This run uses the ASAP7 PDK with modified .lib files. The gates' delay, capacitance and power values were changed, so the results differ from those of the original ASAP7. The other PDK files (.lef, .gds, wire RC) are unchanged.

==> config.mk <==
export PLATFORM = asap7
export DESIGN_NAME = player_entry_ctrl
export DESIGN_NICKNAME = d
export VERILOG_FILES = /design/src/rtl/player_entry_ctrl.sv
export SDC_FILE = /design/constraint.sdc
export NUM_CORES = 1
export LEC_CHECK = 0
export BUFFER_PORTS_ARGS = -buffer_cell BUFx4_ASAP7_75t_R
export CORE_MARGIN = 1.2
export CORE_UTILIZATION = 50
export CORNER = TC
export CTS_CLUSTER_DIAMETER = 20
export DETAILED_ROUTE_END_ITERATION = 10
export PLACE_DENSITY = 0.69
export SLEW_MARGIN = 15
export SYNTH_ARGS = -nofsm -noshare
export SYNTH_HDL_FRONTEND = slang
export SYNTH_SLANG_ARGS = --single-unit
export TC_NLDM_LIB_FILES = /design/modified/asap7sc7p5t_AO_RVT_TT_nldm_211120.lib /design/modified/asap7sc7p5t_INVBUF_RVT_TT_nldm_220122.lib /design/modified/asap7sc7p5t_OA_RVT_TT_nldm_211120.lib /design/modified/asap7sc7p5t_SIMPLE_RVT_TT_nldm_211120.lib /design/modified/asap7sc7p5t_SEQ_RVT_TT_nldm_220123.lib
==> constraint.sdc <==
# times in ps, capacitances in fF
create_clock -name clk -period 2050 [get_ports clk]
set_input_delay 205 -clock clk [delete_from_list [all_inputs] [get_ports clk]]
set_output_delay 205 -clock clk [all_outputs]
set_load 10 [all_outputs]
==> src/rtl/player_entry_ctrl.sv <==
`default_nettype none
// ============================================================================
//  Module   : player_entry_ctrl
//  Purpose  : Two-player nibble entry with hidden values, reveal and scoring.
//             Optional macro AUTO_NEXT_ROUND_EN adds a reveal auto-advance timer.
//  Revision : 1.0  initial release
// ============================================================================
module player_entry_ctrl #(
    parameter int unsigned DEBOUNCE_CYCLES = 500000,
    parameter int unsigned CNT_W           = 20,
    parameter int unsigned REVEAL_CYCLES   = 150000000
) (
    input  logic       clk,
    input  logic       rst,
    input  logic       p1_inc_n,
    input  logic       p1_lock_n,
    input  logic       p2_inc_n,
    input  logic       p2_lock_n,
    input  logic       new_round,
    output logic [3:0] player1,
    output logic [3:0] player2,
    output logic       p1_locked,
    output logic       p2_locked,
    output logic       reveal,
    output logic       match,
    output logic [3:0] round_cnt,
    output logic [3:0] score_match
);

    localparam int unsigned      c_n_btn   = 5;
    localparam logic [CNT_W-1:0] c_db_last = CNT_W'(DEBOUNCE_CYCLES - 1);

    typedef enum logic [0:0] {
        S_ENTRY  = 1'b0,
        S_REVEAL = 1'b1
    } state_t;

    // Bit order: 0 p1_inc, 1 p1_lock, 2 p2_inc, 3 p2_lock, 4 new_round (all active-high here)
    logic [c_n_btn-1:0] w_raw;
    logic [c_n_btn-1:0] w_press;

    assign w_raw = {new_round, ~p2_lock_n, ~p2_inc_n, ~p1_lock_n, ~p1_inc_n};

    genvar gi;
    generate
        for (gi = 0; gi < c_n_btn; gi++) begin : g_cond
            logic [1:0]       r_sync;
            logic [CNT_W-1:0] r_cnt;
            logic             r_level;
            logic             r_press;

            // Level flips only after DEBOUNCE_CYCLES consecutive samples disagree with it
            always_ff @(posedge clk) begin
                if (rst) begin
                    r_sync  <= 2'b00;
                    r_cnt   <= '0;
                    r_level <= 1'b0;
                    r_press <= 1'b0;
                end else begin
                    r_sync  <= {r_sync[0], w_raw[gi]};
                    r_press <= 1'b0;
                    if (r_sync[1] == r_level) begin
                        r_cnt <= '0;
                    end else if (r_cnt == c_db_last) begin
                        r_cnt   <= '0;
                        r_level <= r_sync[1];
                        r_press <= r_sync[1];
                    end else begin
                        r_cnt <= r_cnt + CNT_W'(1);
                    end
                end
            end

            assign w_press[gi] = r_press;
        end
    endgenerate

    state_t     r_state, w_state_nx;
    logic [3:0] r_v1, r_v2, w_v1_nx, w_v2_nx;
    logic       r_l1, r_l2, w_l1_nx, w_l2_nx;
    logic [3:0] r_player1, r_player2, w_player1_nx, w_player2_nx;
    logic       r_reveal, r_match, w_reveal_nx, w_match_nx;
    logic [3:0] r_round, r_score, w_round_nx, w_score_nx;
    logic       w_restart;

`ifdef AUTO_NEXT_ROUND_EN
    localparam int unsigned          c_tmr_w    = $clog2(REVEAL_CYCLES + 1);
    localparam logic [c_tmr_w-1:0]   c_tmr_last = c_tmr_w'(REVEAL_CYCLES - 1);
    logic [c_tmr_w-1:0] r_timer;
    logic               w_timeout;

    assign w_timeout = (r_state == S_REVEAL) && (r_timer == c_tmr_last);
    assign w_restart = w_press[4] | w_timeout;

    always_ff @(posedge clk) begin
        if (rst || r_state != S_REVEAL || w_restart) begin
            r_timer <= '0;
        end else begin
            r_timer <= r_timer + c_tmr_w'(1);
        end
    end
`else
    assign w_restart = w_press[4];

    // The reveal hold time only matters to the auto-advance timer
    if (REVEAL_CYCLES == 0) begin : g_reveal_cfg_unused
    end
`endif

    always_comb begin
        w_state_nx   = r_state;
        w_v1_nx      = r_v1;
        w_v2_nx      = r_v2;
        w_l1_nx      = r_l1;
        w_l2_nx      = r_l2;
        w_player1_nx = r_player1;
        w_player2_nx = r_player2;
        w_reveal_nx  = r_reveal;
        w_match_nx   = r_match;
        w_round_nx   = r_round;
        w_score_nx   = r_score;

        if (w_restart) begin
            w_state_nx   = S_ENTRY;
            w_v1_nx      = 4'd0;
            w_v2_nx      = 4'd0;
            w_l1_nx      = 1'b0;
            w_l2_nx      = 1'b0;
            w_player1_nx = 4'd0;
            w_player2_nx = 4'd0;
            w_reveal_nx  = 1'b0;
            w_match_nx   = 1'b0;
        end else if (r_state == S_ENTRY) begin
            // Increment is judged against the pre-lock flag so inc+lock keeps the increment
            if (w_press[0] && !r_l1) w_v1_nx = r_v1 + 4'd1;
            if (w_press[2] && !r_l2) w_v2_nx = r_v2 + 4'd1;
            w_l1_nx = r_l1 | w_press[1];
            w_l2_nx = r_l2 | w_press[3];
            if (w_l1_nx && w_l2_nx) begin
                w_state_nx   = S_REVEAL;
                w_player1_nx = w_v1_nx;
                w_player2_nx = w_v2_nx;
                w_reveal_nx  = 1'b1;
                w_match_nx   = (w_v1_nx == w_v2_nx);
                w_round_nx   = (r_round == 4'hF) ? r_round : r_round + 4'd1;
                if (w_v1_nx == w_v2_nx && r_score != 4'hF) w_score_nx = r_score + 4'd1;
            end
        end
    end

    always_ff @(posedge clk) begin
        if (rst) begin
            r_state   <= S_ENTRY;
            r_v1      <= 4'd0;
            r_v2      <= 4'd0;
            r_l1      <= 1'b0;
            r_l2      <= 1'b0;
            r_player1 <= 4'd0;
            r_player2 <= 4'd0;
            r_reveal  <= 1'b0;
            r_match   <= 1'b0;
            r_round   <= 4'd0;
            r_score   <= 4'd0;
        end else begin
            r_state   <= w_state_nx;
            r_v1      <= w_v1_nx;
            r_v2      <= w_v2_nx;
            r_l1      <= w_l1_nx;
            r_l2      <= w_l2_nx;
            r_player1 <= w_player1_nx;
            r_player2 <= w_player2_nx;
            r_reveal  <= w_reveal_nx;
            r_match   <= w_match_nx;
            r_round   <= w_round_nx;
            r_score   <= w_score_nx;
        end
    end

    assign player1     = r_player1;
    assign player2     = r_player2;
    assign p1_locked   = r_l1;
    assign p2_locked   = r_l2;
    assign reveal      = r_reveal;
    assign match       = r_match;
    assign round_cnt   = r_round;
    assign score_match = r_score;

endmodule
`default_nettype wire

==> asap7_excerpts/config.mk <==
# From asap7/config.mk (excerpt)
# The design's config.mk overrides what is set with ?=.
export DONT_USE_CELLS          = *x1p*_ASAP7* *xp*_ASAP7*
export DONT_USE_CELLS          += SDF* ICG*
export IO_PLACER_H             ?= M4
export IO_PLACER_V             ?= M5
export PLACE_DENSITY ?= 0.60
export MIN_ROUTING_LAYER       ?= M2
export MIN_CLK_ROUTING_LAYER   ?= M4
export MAX_ROUTING_LAYER       ?= M7
==> asap7_excerpts/tech.lef <==
# From asap7/lef/asap7_tech_1x_201209.lef (excerpt)
LAYER M2
  TYPE ROUTING ;
  DIRECTION HORIZONTAL ;
  WIDTH 0.018 ;
  PITCH 0.045 0.036 ;
END M2
LAYER M3
  TYPE ROUTING ;
  DIRECTION VERTICAL ;
  PITCH 0.036 ;
  WIDTH 0.018 ;
END M3
LAYER M4
  TYPE ROUTING ;
  DIRECTION HORIZONTAL ;
  PITCH 0.048 ;
  WIDTH 0.024 ;
END M4
LAYER M5
  TYPE ROUTING ;
  DIRECTION VERTICAL ;
  PITCH 0.048 ;
  WIDTH 0.024 ;
END M5
LAYER M6
  TYPE ROUTING ;
  DIRECTION HORIZONTAL ;
  PITCH 0.064 ;
  WIDTH 0.032 ;
END M6
LAYER M7
  TYPE ROUTING ;
  DIRECTION VERTICAL ;
  PITCH 0.064 ;
  WIDTH 0.032 ;
  TYPE ROUTING ;
  DIRECTION VERTICAL ;
END M7
# From asap7/lef/asap7sc7p5t_28_R_1x_220121a.lef (excerpt)
SITE asap7sc7p5t
  CLASS CORE ;
  SIZE 0.054 BY 0.270 ;
END asap7sc7p5t
==> asap7_excerpts/setRC.tcl <==
# From asap7/setRC.tcl (excerpt)
# kohm/um and fF/um, for estimates until the routed wires are extracted.
set_layer_rc -layer M2 -resistance 4.62311E-02 -capacitance 1.84542E-01
set_layer_rc -layer M3 -resistance 3.63251E-02 -capacitance 1.53955E-01
set_layer_rc -layer M4 -resistance 2.03083E-02 -capacitance 1.89434E-01
set_layer_rc -layer M5 -resistance 1.93005E-02 -capacitance 1.71593E-01
set_layer_rc -layer M6 -resistance 1.18619E-02 -capacitance 1.76146E-01
set_layer_rc -layer M7 -resistance 1.25311E-02 -capacitance 1.47030E-01
set_wire_rc -signal -resistance 3.23151E-02 -capacitance 1.73323E-01
set_wire_rc -clock -resistance 5.13971E-02 -capacitance 1.44549E-01
==> asap7_excerpts/modified/cells.lib <==
/* modified .lib: these are not the original PDK's values */
/* Excerpt of the modified library that the flow read. It holds, for a selection of cell families,
   the type with the most instances after synthesis of the first run. Some cells of the worst setup
   path after layout of the first run are included. Some of that path's arcs have their delay table,
   with only the index points near the path's slews and loads. Of an arc's conditions, only those
   that set its delay on the path are kept. The other tables are samples, cut to their first index
   points. Units and nominal conditions, the same in each file, are given once. Other cells,
   attributes and tables are omitted. */
/* /design/modified/asap7sc7p5t_AO_RVT_TT_nldm_211120.lib (modified) */
library (asap7sc7p5t_AO_RVT_TT_nldm_211120) {
  delay_model : table_lookup;
  capacitive_load_unit (1,ff);
  leakage_power_unit : "1pW";
  time_unit : "1ps";
  voltage_unit : "1V";
  nom_voltage : 0.7;
  lu_table_template (delay_template_7x7_x1) {
    variable_1 : input_net_transition;
    variable_2 : total_output_net_capacitance;
  }
  cell (AO21x1_ASAP7_75t_R) {
    area : 0.08748;
    leakage_power () {
      value : 133.466;
    }
    pin (Y) {
      direction : output;
      function : "(A1 * A2) + (B)";
      timing () {
        related_pin : "A1";
        timing_sense : positive_unate;
        timing_type : combinational;
        cell_rise (delay_template_7x7_x1) {
          index_1 ("5, 10");
          index_2 ("0.72, 1.44, 2.88");
          values ( \
            "33.8253, 40.4643, 52.5281", \
            "36.0729, 42.7087, 54.7614" \
          );
        }
      }
    }
    pin (A1) {
      direction : input;
      capacitance : 0.739513;
    }
    pin (A2) {
      direction : input;
      capacitance : 0.758127;
    }
    pin (B) {
      direction : input;
      capacitance : 0.75908;
    }
  }
}
/* /design/modified/asap7sc7p5t_INVBUF_RVT_TT_nldm_220122.lib (modified) */
library (asap7sc7p5t_INVBUF_RVT_TT_nldm_211120) {
  lu_table_template (delay_template_7x7_x1) {
    variable_1 : input_net_transition;
    variable_2 : total_output_net_capacitance;
  }
  cell (BUFx2_ASAP7_75t_R) {
    area : 0.0729;
    leakage_power () {
      value : 272.852;
    }
    pin (Y) {
      direction : output;
      function : "A";
      timing () {
        related_pin : "A";
        timing_sense : positive_unate;
        timing_type : combinational;
        cell_rise (delay_template_7x7_x1) {
          index_1 ("5, 10");
          index_2 ("1.44, 2.88, 5.76");
          values ( \
            "25.3659, 30.3322, 39.2814", \
            "28.0285, 32.8905, 42.0037" \
          );
        }
      }
    }
    pin (A) {
      direction : input;
      capacitance : 0.55565;
    }
  }
  cell (INVx1_ASAP7_75t_R) {
    area : 0.04374;
    leakage_power () {
      value : 99.7597;
    }
    pin (Y) {
      direction : output;
      function : "!A";
      timing () {
        related_pin : "A";
        timing_sense : negative_unate;
        timing_type : combinational;
        cell_rise (delay_template_7x7_x1) {
          index_1 ("5, 10");
          index_2 ("0.72, 1.44");
          values ( \
            "11.1896, 15.9428", \
            "14.093, 18.8178" \
          );
        }
      }
    }
    pin (A) {
      direction : input;
      capacitance : 0.650924;
    }
  }
}
/* /design/modified/asap7sc7p5t_OA_RVT_TT_nldm_211120.lib (modified) */
library (asap7sc7p5t_OA_RVT_TT_nldm_211120) {
  lu_table_template (delay_template_7x7_x1) {
    variable_1 : input_net_transition;
    variable_2 : total_output_net_capacitance;
  }
  cell (OAI21x1_ASAP7_75t_R) {
    area : 0.11664;
    leakage_power () {
      value : 177.908;
    }
    pin (Y) {
      direction : output;
      function : "(!A1 * !A2) + (!B)";
      timing () {
        related_pin : "A1";
        timing_sense : negative_unate;
        timing_type : combinational;
        cell_rise (delay_template_7x7_x1) {
          index_1 ("5, 10, 20");
          index_2 ("0.72, 1.44, 2.88");
          values ( \
            "13.741, 17.5313, 25.0535", \
            "15.7586, 19.5869, 27.1566", \
            "19.9436, 23.9706, 31.5666" \
          );
        }
      }
    }
    pin (A1) {
      direction : input;
      capacitance : 1.1569;
    }
    pin (A2) {
      direction : input;
      capacitance : 0.990597;
    }
    pin (B) {
      direction : input;
      capacitance : 1.30072;
    }
  }
}
/* /design/modified/asap7sc7p5t_SIMPLE_RVT_TT_nldm_211120.lib (modified) */
library (asap7sc7p5t_SIMPLE_RVT_TT_nldm_211120) {
  lu_table_template (delay_template_7x7_x1) {
    variable_1 : input_net_transition;
    variable_2 : total_output_net_capacitance;
  }
  power_lut_template (power_template_7x7_x1) {
    variable_1 : input_transition_time;
    variable_2 : total_output_net_capacitance;
  }
  cell (AND2x2_ASAP7_75t_R) {
    area : 0.08748;
    pin (Y) {
      direction : output;
      function : "(A * B)";
      timing () {
        related_pin : "B";
        timing_sense : positive_unate;
        timing_type : combinational;
        cell_rise (delay_template_7x7_x1) {
          index_1 ("10, 20");
          index_2 ("1.44, 2.88");
          values ( \
            "28.4067, 33.274", \
            "32.5216, 37.353" \
          );
        }
      }
    }
    pin (A) {
      direction : input;
      capacitance : 0.541325;
    }
    pin (B) {
      direction : input;
      capacitance : 0.589481;
    }
  }
  cell (AND3x1_ASAP7_75t_R) {
    area : 0.08748;
    leakage_power () {
      value : 138.041;
    }
    pin (Y) {
      direction : output;
      function : "(A * B * C)";
      internal_power () {
        related_pin : "C";
        rise_power (power_template_7x7_x1) {
          index_1 ("5, 10, 20");
          index_2 ("0.72, 1.44");
          values ( \
            "0.0576899, 0.0602064", \
            "0.0557928, 0.058194", \
            "0.052996, 0.0551746" \
          );
        }
      }
    }
    pin (A) {
      direction : input;
      capacitance : 0.660526;
    }
    pin (B) {
      direction : input;
      capacitance : 0.619377;
    }
    pin (C) {
      direction : input;
      capacitance : 0.618565;
    }
  }
  cell (NAND2x1_ASAP7_75t_R) {
    area : 0.08748;
    leakage_power () {
      value : 207.105;
    }
    pin (Y) {
      direction : output;
      function : "(!A) + (!B)";
      timing () {
        related_pin : "A";
        timing_sense : negative_unate;
        timing_type : combinational;
        cell_rise (delay_template_7x7_x1) {
          index_1 ("5, 10");
          index_2 ("0.72, 1.44, 2.88");
          values ( \
            "18.4712, 23.7475, 34.0386", \
            "21.5246, 26.9741, 37.2308" \
          );
        }
      }
      internal_power () {
        related_pin : "B";
        rise_power (power_template_7x7_x1) {
          index_1 ("5, 10, 20");
          index_2 ("0.72, 1.44");
          values ( \
            "0.16675, 0.173383", \
            "0.16019, 0.165387", \
            "0.1537, 0.157654" \
          );
        }
      }
    }
    pin (A) {
      direction : input;
      capacitance : 0.950576;
    }
    pin (B) {
      direction : input;
      capacitance : 0.950718;
    }
  }
  cell (NOR2x1_ASAP7_75t_R) {
    area : 0.08748;
    leakage_power () {
      value : 124.735;
    }
    pin (Y) {
      direction : output;
      function : "(!A * !B)";
      timing () {
        related_pin : "A";
        timing_sense : negative_unate;
        timing_type : combinational;
        cell_rise (delay_template_7x7_x1) {
          index_1 ("5, 10");
          index_2 ("0.72, 1.44, 2.88");
          values ( \
            "13.6743, 17.808, 25.9515", \
            "15.8897, 20.056, 28.2419" \
          );
        }
      }
    }
    pin (A) {
      direction : input;
      capacitance : 1.1816;
    }
    pin (B) {
      direction : input;
      capacitance : 1.20027;
    }
  }
  cell (OR3x1_ASAP7_75t_R) {
    area : 0.08748;
    leakage_power () {
      value : 130.398;
    }
    pin (Y) {
      direction : output;
      function : "(A) + (B) + (C)";
    }
    pin (A) {
      direction : input;
      capacitance : 0.668405;
    }
    pin (B) {
      direction : input;
      capacitance : 0.62496;
    }
    pin (C) {
      direction : input;
      capacitance : 0.625283;
    }
  }
  cell (OR4x1_ASAP7_75t_R) {
    area : 0.10206;
    pin (Y) {
      direction : output;
      function : "(A) + (B) + (C) + (D)";
      timing () {
        related_pin : "D";
        timing_sense : positive_unate;
        timing_type : combinational;
        cell_fall (delay_template_7x7_x1) {
          index_1 ("20, 40, 80");
          index_2 ("1.44, 2.88, 5.76, 11.52");
          values ( \
            "75.9129, 87.392, 106.611, 140.905", \
            "81.8294, 93.2504, 112.463, 146.749", \
            "90.5714, 102.445, 121.972, 156.564" \
          );
        }
      }
    }
    pin (A) {
      direction : input;
      capacitance : 0.673678;
    }
    pin (B) {
      direction : input;
      capacitance : 0.623596;
    }
    pin (C) {
      direction : input;
      capacitance : 0.618988;
    }
    pin (D) {
      direction : input;
      capacitance : 0.640972;
    }
  }
  cell (OR5x1_ASAP7_75t_R) {
    area : 0.11664;
    pin (Y) {
      direction : output;
      function : "(A) + (B) + (C) + (D) + (E)";
      timing () {
        related_pin : "A";
        timing_sense : positive_unate;
        timing_type : combinational;
        cell_fall (delay_template_7x7_x1) {
          index_1 ("80, 160, 320");
          index_2 ("2.88, 5.76");
          values ( \
            "115.03, 136.018", \
            "138.248, 159.306", \
            "172.217, 193.556" \
          );
        }
      }
      timing () {
        related_pin : "D";
        timing_sense : positive_unate;
        timing_type : combinational;
        cell_fall (delay_template_7x7_x1) {
          index_1 ("80, 160");
          index_2 ("1.44, 2.88, 5.76, 11.52");
          values ( \
            "107.029, 119.95, 140.816, 176.687", \
            "120.914, 134.265, 155.675, 192.213" \
          );
        }
      }
    }
    pin (A) {
      direction : input;
      capacitance : 0.583827;
    }
    pin (B) {
      direction : input;
      capacitance : 0.530724;
    }
    pin (C) {
      direction : input;
      capacitance : 0.528847;
    }
    pin (D) {
      direction : input;
      capacitance : 0.529559;
    }
    pin (E) {
      direction : input;
      capacitance : 0.571717;
    }
  }
  cell (XOR2x2_ASAP7_75t_R) {
    area : 0.16038;
    leakage_power () {
      value : 411.587;
    }
    pin (Y) {
      direction : output;
      function : "(A * !B) + (!A * B)";
      timing () {
        related_pin : "B";
        timing_sense : negative_unate;
        timing_type : combinational;
        when : "A";
        cell_rise (delay_template_7x7_x1) {
          index_1 ("20, 40, 80");
          index_2 ("1.44, 2.88");
          values ( \
            "47.5516, 52.3272", \
            "54.9558, 59.8142", \
            "65.522, 70.2949" \
          );
        }
      }
    }
    pin (A) {
      direction : input;
      capacitance : 0.976087;
    }
    pin (B) {
      direction : input;
      capacitance : 1.03035;
    }
  }
}
/* /design/modified/asap7sc7p5t_SEQ_RVT_TT_nldm_220123.lib (modified) */
library (asap7sc7p5t_SEQ_RVT_TT_nldm_220123) {
  lu_table_template (delay_template_7x7) {
    variable_1 : input_net_transition;
    variable_2 : total_output_net_capacitance;
  }
  power_lut_template (passive_power_template_7x1) {
    variable_1 : input_transition_time;
  }
  cell (DFFHQNx1_ASAP7_75t_R) {
    area : 0.2916;
    leakage_power () {
      value : 406.634;
    }
    pin (QN) {
      direction : output;
      function : "IQN";
      timing () {
        related_pin : "CLK";
        timing_sense : non_unate;
        timing_type : rising_edge;
        cell_fall (delay_template_7x7) {
          index_1 ("20, 40");
          index_2 ("2.88, 5.76");
          values ( \
            "113.839, 135.964", \
            "123.856, 145.985" \
          );
        }
      }
    }
    pin (CLK) {
      direction : input;
      capacitance : 0.550694;
      internal_power () {
        when : "(!D * !QN)";
        fall_power (passive_power_template_7x1) {
          index_1 ("5, 10");
          values ( \
            "0.539407, 0.536181" \
          );
        }
      }
    }
    pin (D) {
      direction : input;
      capacitance : 0.648234;
    }
    ff (IQN,IQNN) {
      clocked_on : "CLK";
      next_state : "!D";
    }
  }
}
Results with the modified .lib:
==> Use of the excerpt's cells after synthesis of the first run <==
{ "synth_cell_usage": {"columns": ["cell_type", "n", "area_um2"], "rows": [
  ["DFFHQNx1", 149, 43.448],
  ["AND3x1", 73, 6.386],
  ["NAND2x1", 66, 5.774],
  ["INVx1", 51, 2.231],
  ["OR3x1", 47, 4.112],
  ["AND2x2", 33, 2.887],
  ["XOR2x2", 30, 4.811],
  ["OAI21x1", 27, 3.149],
  ["NOR2x1", 18, 1.575],
  ["OR4x1", 16, 1.633],
  ["BUFx2", 16, 1.166],
  ["OR5x1", 12, 1.400],
  ["AO21x1", 12, 1.050],
  ["types not in the excerpt (13)", 99, 11.022],
  ["total", 649, 90.644]
]} }

==> Slew, load and delay along the final worst setup path of the first run <==
With extracted wires. A load is pins plus wire; the timer also models wire resistance, so a delay can differ from the table's value at that load.
{ "layout_path_start": {"path_type": "register -> register", "launch_clk_at_ps": 132.8} }
{ "layout_path_arcs": {"columns": ["cell_type", "arc", "edge_in_out", "input_wire_delay_ps", "input_slew_ps", "load_fF", "arc_delay_ps", "t_out_ps"], "rows": [
  ["DFFHQNx1", "CLK to QN", "rise to fall", 0.0, 25.6, 4.32, 127.5, 260.3],
  ["OR5x1", "A to Y", "fall to fall", 0.3, 81.8, 5.23, 132.5, 393.1],
  ["OR5x1", "D to Y", "fall to fall", 0.4, 86.8, 3.21, 123.5, 517.0],
  ["OR3x1", "C to Y", "fall to fall", 0.2, 61.8, 3.75, 88.0, 605.2],
  ["OR4x1", "D to Y", "fall to fall", 0.2, 59.3, 4.39, 107.6, 713.1],
  ["OR3x1", "C to Y", "fall to fall", 0.4, 72.5, 2.85, 85.0, 798.6],
  ["XOR2x2", "B to Y", "fall to rise", 0.2, 48.7, 0.62, 54.5, 853.3],
  ["AND2x2", "B to Y", "rise to rise", 0.0, 12.8, 0.73, 27.2, 880.5]
]} }
{ "layout_capture": {"arrival_time_ps": 880.6, "t_required_ps": 2158.2, "slack_ps": 1277.6} }

Results with the modified .lib:
==> results of run 1 <==
## worst max-delay path: cells and delay by family (launching register included)
kind / cells / cell delay [ps]
xor gates and xnor gates: 1 / 54
and+or+nand+nor: 6 / 564
DFF: 1 / 128
## state kept, by name (all words and copies together) (netlist names)
register and cells:
g_cond.r_cnt 100, g_cond.r_sync 10, g_cond.r_level 5, g_cond.r_press 5, player1 4, player2 4, r_v1 4, r_v2 4
round_cnt 4, score_match 4, match 1, p1_locked 1, p2_locked 1, r_state 1, reveal 1
## cells by family (layout without fill, tap and decap cells)
group / Yosys count / in the layout / synth area share
AND/OR/NAND/NOR: 321 / 321 / 0.325
buffers and inverters: 68 / 109 / 0.0384
flip-flops: 149 / 149 / 0.479
XOR/XNOR: 38 / 38 / 0.0672
AO/OA/AOI/OAI: 73 / 73 / 0.0902
## final cells by class
cell class / instances / area [um^2]
well taps: 98 / 2.86
multi-input cells: 432 / 43.7
clock buffers: 27 / 5.42
repair buffers: 27 / 2.74
fillers: 858 / 76.4
flip-flops and latches: 149 / 43.4
clock inverters: 4 / 0.350
inverters: 51 / 2.23
## worst paths after layout
| check | startpoint | end | slack, ps |
|---|---|---|---|
| worst min register to register | g_cond[4].r_sync[0] | g_cond[4].r_sync[1] | 87 |
| worst max register to register | g_cond[1].r_cnt[0] | g_cond[1].r_cnt[17] | 1278 |
| worst max-delay path | g_cond[1].r_cnt[0] | g_cond[1].r_cnt[17] | 1278 |
| worst min-delay path | g_cond[4].r_sync[0] | g_cond[4].r_sync[1] | 87 |
## stage by stage
step | setup slack (ps) | total power, mW
floorplan | 1313 | 0.0863
global placement | 1292 | 0.0867
detailed placement | 1281 | 0.0867
CTS | 1279 | 0.168
global route | 1259 | 0.170
finish | 1278 | 0.166
## metal layers
| metal | GRT usage | up-vias | routed length (um) |
|---|---|---|---|
| M5 | 0.0173 | 0 | 22 |
| M3 | 0.129 | 168 | 619 |
| M7 | 0 | - | 0 |
| M2 | 0.148 | 2910 | 552 |
| M4 | 0.0243 | 25 | 81 |
| M1 | - | 2288 | - |
| M6 | 0 | 0 | 0 |
## cells in the final DEF, fill, tap and decap left out, types with 22 or more instances in the layout
| cell | synthesis | routed |
|---|---|---|
| OR3x1_ASAP7_75t_R | 47 | 47 |
| AND2x2_ASAP7_75t_R | 33 | 33 |
| XOR2x2_ASAP7_75t_R | 30 | 30 |
| INVx1_ASAP7_75t_R | 51 | 51 |
| OA211x2_ASAP7_75t_R | 22 | 22 |
| AND3x1_ASAP7_75t_R | 73 | 73 |
| OAI21x1_ASAP7_75t_R | 27 | 27 |
| BUFx4_ASAP7_75t_R | 0 | 27 |
| NAND2x1_ASAP7_75t_R | 66 | 66 |
| DFFHQNx1_ASAP7_75t_R | 149 | 149 |
| OR2x2_ASAP7_75t_R | 27 | 27 |
## power by group
group | internal (mW) | switching (mW)
registers | 0.0805 | 0.000331
clock network | 0.0467 | 0.0364
logic | 0.000622 | 0.00154
total | 0.128 | 0.0383
==> impl_summary.log, run 1 <==
[metrics] result of the run: finished clean
[metrics] Placed Instance Area: between 90 and 100 um^2
[metrics] maximum number of buffers from clock root to sink: 2
[metrics] power density relative to cell area: 1650 mW/mm^2
[metrics] fraction of the cycle the final worst path needs: 0.377
[metrics] DIE AREA: 252 um^2
[metrics] area growth from synthesis to final layout: 11.2%
[metrics] via count of the first global-routing pass: 5162
[metrics] CP Max Fanout: 7
[metrics] row cnt: between 40 and 50
[metrics] Synth area leader: DFFHQNx1_ASAP7_75t_R
[metrics] Main synth FF type: DFFHQNx1_ASAP7_75t_R
[metrics] CP arrival: 881 ps
[metrics] Post-CTS Setup Repair Bufs: 0
[metrics] number of design-rule violations left by the first detailed-router iteration: 185
[metrics] netlist area before placement: between 90 and 100 um^2
[metrics] vias after detailed routing: 5391
[metrics] area share of the largest cell type after synthesis: 0.479
[metrics] worst rel slew slack: 0.275
[metrics] proportion of synthesized flip-flops having asynchronous set or reset: 0
[metrics] cell-by-cell trace of the critical path: OR5x1 > OR5x1 > OR3x1 > OR4x1 > OR3x1 > XOR2x2 > AND2x2
[metrics] pin count of the biggest net entering global routing: 21
[metrics] number of warning messages in the yosys log: 1
[metrics] worst hold stages: 1
[metrics] setup TNS after final layout: 0 ps
[metrics] number of unique standard cell types used by synthesis: 26
[metrics] class of the tightest hold or removal check: reg2reg
[metrics] endpoints failing setup: 0
[metrics] #FFs+latches synth: 149
[metrics] max frequency: 1.29 GHz
[metrics] critical path endpoint category: flip-flop
[metrics] first-pass iteration count of the detailed router: 3
[metrics] clk sinks: 149
[metrics] biggest cell delay along the critical path: ~130 ps
[metrics] Floorplan Core Area: roughly 180 um^2
[metrics] average footprint of a synthesized cell: 0.140 um^2
[metrics] placed wire-length estimate: 907 um
[metrics] Post-Route WL: 1280 um
[metrics] filler-free cell count of the finished design: 788
[metrics] worst-skew pair later-pin latency: between 100 and 150 ps
[metrics] final hold violation count: 0
[metrics] via/cell ratio: 6.84
[metrics] global-route usage over all layers: 0.0653
[metrics] CTS tree: done
[metrics] total gr overflow: 0
[metrics] fraction of the yosys area taken by sequential cells: 0.479
[metrics] Design Area, Final: 101 um^2
[metrics] wire length of the first global-routing pass: 2210 um
[metrics] maximum VDD drop: ~0.00057 V
[metrics] CTS H-tree depth: 4
[metrics] initial standard-cell utilization of the core: 0.512
[metrics] number of placed instances with taps included: ~760
[metrics] CTS Root Cell: BUFx4_ASAP7_75t_R
[metrics] DRC violations left: 0
[metrics] WL/cell: 1.62 um
[metrics] CP startpoint kind: flip-flop
[metrics] biggest area contributors in the synthesized netlist: DFFHQNx1_ASAP7_75t_R (48%), AND3x1_ASAP7_75t_R (7.0%), NAND2x1_ASAP7_75t_R (6.4%)
[metrics] Num CTS Buffers: 17
[metrics] # IOs: 27
[metrics] nets in the synthesized netlist: 656
[metrics] final core utilization: 0.569
[metrics] final count of pins violating max slew: 0
[metrics] # nets final: 685
[metrics] cell count after synthesis: roughly 650
[metrics] post-CTS resize count: 0
[metrics] critical path type: reg2reg
[metrics] Die Width: 15.9 um
[metrics] Pleak: 164 nW
[metrics] share of layout cells above drive strength 1: 0.268
[metrics] PortBufs: 26
[metrics] unrepaired setup endpoints after global routing: false
[metrics] worst-margin pin slew: about 230 ps
[metrics] worst clock skew: 7.94 ps
[metrics] number of buffers inserted by hold repair at cts: 0
[metrics] max-cap viol count: 0
[metrics] clock-pin slew on the worst setup and hold paths: 26 ps
[metrics] Diodes inserted: 0
[metrics] die boundary height: approximately 16 um
[metrics] slowest cell on the critical path: OR5x1_ASAP7_75t_R
[metrics] commonest cells in the synthesized netlist: DFFHQNx1_ASAP7_75t_R (149), AND3x1_ASAP7_75t_R (73), NAND2x1_ASAP7_75t_R (66)
[metrics] final estimated routing congestion in global placement: 0.571
[metrics] CP Data Required Time: 2158 ps
[metrics] tightest hold margin: 87.2 ps
[metrics] reg2reg path depth: 7
[metrics] post-route minimum period: about 770 ps
[metrics] antenna violation net count after detailed routing: 0
[metrics] most common cell in the netlist: DFFHQNx1_ASAP7_75t_R
No activity file was read; power rests on OpenSTA's default activity.
==> inputs of run 2 (changes only) <==
--- a/config.mk
+++ b/config.mk
@@ -11,7 +11,7 @@
 export CORNER = TC
 export CTS_CLUSTER_DIAMETER = 20
 export DETAILED_ROUTE_END_ITERATION = 10
-export PLACE_DENSITY = 0.69
+export PLACE_DENSITY = 0.71
 export SLEW_MARGIN = 15
 export SYNTH_ARGS = -nofsm -noshare
 export SYNTH_HDL_FRONTEND = slang
==> constraint.sdc (replaced) <==
# times in ps, capacitances in fF
create_clock -name clk -period 640 [get_ports clk]
set_input_delay 64 -clock clk [delete_from_list [all_inputs] [get_ports clk]]
set_output_delay 64 -clock clk [all_outputs]
set_load 10 [all_outputs]
Results with the modified .lib:
==> run 2 against run 1 <==
Net effect: the run now ends with negative setup slack unresolved; design area is 5.1% higher; clock power grew to 3.0 times the previous value; fmax is 20% higher; cell count is 8.2% higher; die area stayed put; core utilization is 2.9 points higher; critical endpoint is now g_cond[3].r_cnt[19]; routed wire length is 7.1% higher.
==> impl_summary.log, run 2 (synthesis gave the netlist of run 1 again) <==
[metrics] maximum number of buffers from clock root to sink: 2
[metrics] start point of the worst hold path: new_round
[metrics] DRC violations left: 0
[metrics] initial standard-cell utilization of the core: 0.512
[metrics] CP startpoint kind: flip-flop
[metrics] Diodes inserted: 0
[metrics] clock-pin slew on the worst setup and hold paths: 25 ps
[metrics] CTS H-tree depth: 4
[metrics] row cnt: 49
[metrics] Pleak: 184 nW
[metrics] worst rel slew slack: 0.246
[metrics] number of design-rule violations left by the first detailed-router iteration: between 70 and 80
[metrics] CP arrival: 754 ps
[metrics] wire length of the first global-routing pass: 2340 um
[metrics] via/cell ratio: 6.71
[metrics] vias after detailed routing: 5724
[metrics] WL/cell: 1.60 um
[metrics] Critical R2R Capture: g_cond[3].r_cnt[19]
[metrics] via count of the first global-routing pass: 5518
[metrics] worst clock skew: 7.79 ps
[metrics] hold-critical path endpoint: g_cond[4].r_sync[0]
[metrics] result of the run: finished with violations
[metrics] # IOs: 27
[metrics] reg-to-reg setup timing slack: -4 ps
[metrics] most common cell after layout, fill and taps aside: DFFHQNx1_ASAP7_75t_R
[metrics] global-route usage over all layers: 0.0696
[metrics] die boundary height: 15.9 um
[metrics] final estimated routing congestion in global placement: 0.551
[metrics] placed wire-length estimate: 979 um
[metrics] PortBufs: 26
[metrics] CTS Root Cell: BUFx4_ASAP7_75t_R
[metrics] register with the most flip-flops: g_cond.r_cnt
[metrics] final core utilization: 0.598
[metrics] Floorplan Core Area: 177 um^2
[metrics] setup TNS after final layout: -5.15 ps
[metrics] Post-Route WL: 1370 um
[metrics] CP Max Fanout: 5
[metrics] max frequency: 1.55 GHz
[metrics] first-pass iteration count of the detailed router: 4
[metrics] CP Data Required Time: 750 ps
[metrics] final hold violation count: 0
[metrics] minimum setup slack after placement: -41.8 ps
[metrics] reg2reg path depth: 7
[metrics] power density relative to cell area: 4890 mW/mm^2
[metrics] Switching Power: 122 uW
[metrics] critical path endpoint category: flip-flop
[metrics] net switching fraction of the power: 0.236
[metrics] class of the tightest hold or removal check: in2reg
[metrics] endpoints failing setup: 2
[metrics] worst hold stages: 4
[metrics] violations in the final reports: negative setup slack
[metrics] max-cap viol count: 0
[metrics] unrepaired setup endpoints after global routing: true
[metrics] Final WS setup: -3.80 ps
[metrics] critical path type: reg2reg
[metrics] maximum VDD drop: 0.00180 V
[metrics] pin count of the biggest net entering global routing: 21
[metrics] max FFs per register: 100
[metrics] final count of pins violating max slew: 0
[metrics] highest-count cells in the layout ignoring fill and taps: DFFHQNx1_ASAP7_75t_R (149), AND3x1_ASAP7_75t_R (73), NAND2x1_ASAP7_75t_R (66)
[metrics] biggest regs: g_cond.r_cnt x100, g_cond.r_sync x10
[metrics] share of layout cells above drive strength 1: 0.334
[metrics] antenna violation net count after detailed routing: 0
[metrics] Num CTS Buffers: 17
[metrics] Die Width: 15.9 um
[metrics] area growth from synthesis to final layout: 16.8%
[metrics] Clk network pwr share: 0.482
[metrics] clk sinks: 149
[metrics] # nets final: 749
[metrics] worst-margin pin slew: 241 ps
[metrics] reg-to-reg startpoint: g_cond[3].r_cnt[0]
[metrics] CTS tree: done
[metrics] DIE AREA: between 200 and 300 um^2
[metrics] worst-skew pair later-pin latency: 133 ps
[metrics] power share of the sequential group: 0.500
[metrics] total gr overflow: 0
[metrics] internal power: 395 uW
[metrics] post-route minimum period: ~640 ps
[metrics] fraction of the cycle the final worst path needs: 1.01
[metrics] # fillers: 856
[metrics] combinational power share: 0.018
==> run 2: area by class of cell <==
class	instances	area (um^2)	area share
Inverter	51	2.23	0.0211
Clock inverter	4	0.379	0.00358
Clock buffer	28	4.97	0.0470
Tap cell	98	2.86	0.0270
Timing Repair Buffer	91	8.12	0.0767
Sequential cell	149	43.4	0.410
Multi-Input combinational cell	432	43.9	0.414
==> run 2: repair_timing <==
item,4_1_cts,5_1_grt
hold buffers,15,0
setup endpoints to repair,13,8
endpoints found under the hold margin,10,0
resized for setup,1,0
setup buffers,2,4
pin swaps,5,10
==> run 2: power by group through the flow <==
stage	registers [mW]	logic (mW)	clock network, mW
2_1_floorplan	0.270	0.00582	0
3_3_place_gp	0.270	0.00790	0
3_5_place_dp	0.270	0.00799	0
4_1_cts	0.259	0.00949	0.253
5_1_grt	0.259	0.00996	0.261
6_report	0.259	0.00945	0.249
==> run 2: layer usage <==
metal / track usage / wire, um / part of all wire
M7: 0 / 0 / 0
M6: 0 / 0 / 0
M5: 0.0186 / 23 / 0.017
M4: 0.0241 / 72 / 0.053
M3: 0.144 / 688 / 0.50
M2: 0.152 / 582 / 0.43
==> run 2: metrics by stage <==
step | hold WS [ps] | std cells | cell area, um^2 | power, mW
after CTS | 14.5 | 849 | 106 | 0.521
after detailed placement | 94.7 | 800 | 98.8 | 0.278
after global placement | 94.8 | 800 | 98.8 | 0.278
after global routing | 12.2 | 853 | 106 | 0.530
final | 19.0 | 853 | 106 | 0.518
after floorplan | 59.1 | 649 | 90.7 | 0.276
==> run 2: how the worst max path moves through the flow <==
| stage | start | endpoint | slack [ps] | cells after the start |
|---|---|---|---|---|
| final | g_cond[3].r_cnt[0] | g_cond[3].r_cnt[19] | -4 | 7 |
| after global routing | g_cond[1].r_cnt[4] | g_cond[1].r_cnt[17] | -16 | 7 |
| after CTS | g_cond[3].r_cnt[0] | g_cond[3].r_cnt[19] | -6 | 7 |
| after detailed placement | g_cond[3].r_cnt[4] | g_cond[3].r_cnt[19] | -42 | 7 |
| after global placement | g_cond[3].r_cnt[4] | g_cond[3].r_cnt[19] | -32 | 7 |
| after floorplan | g_cond[1].r_cnt[0] | g_cond[1].r_cnt[17] | -97 | 7 |
==> run 2: worst max-delay path: stages, from the launching register on <==
cell	delay [ps]
DFFHQNx1_ASAP7_75t_R	100
OR5x1_ASAP7_75t_R	99
OR4x1_ASAP7_75t_R	81
OR4x1_ASAP7_75t_R	79
OR5x1_ASAP7_75t_R	106
OR3x1_ASAP7_75t_R	78
XOR2x2_ASAP7_75t_R	51
AND2x4_ASAP7_75t_R	26
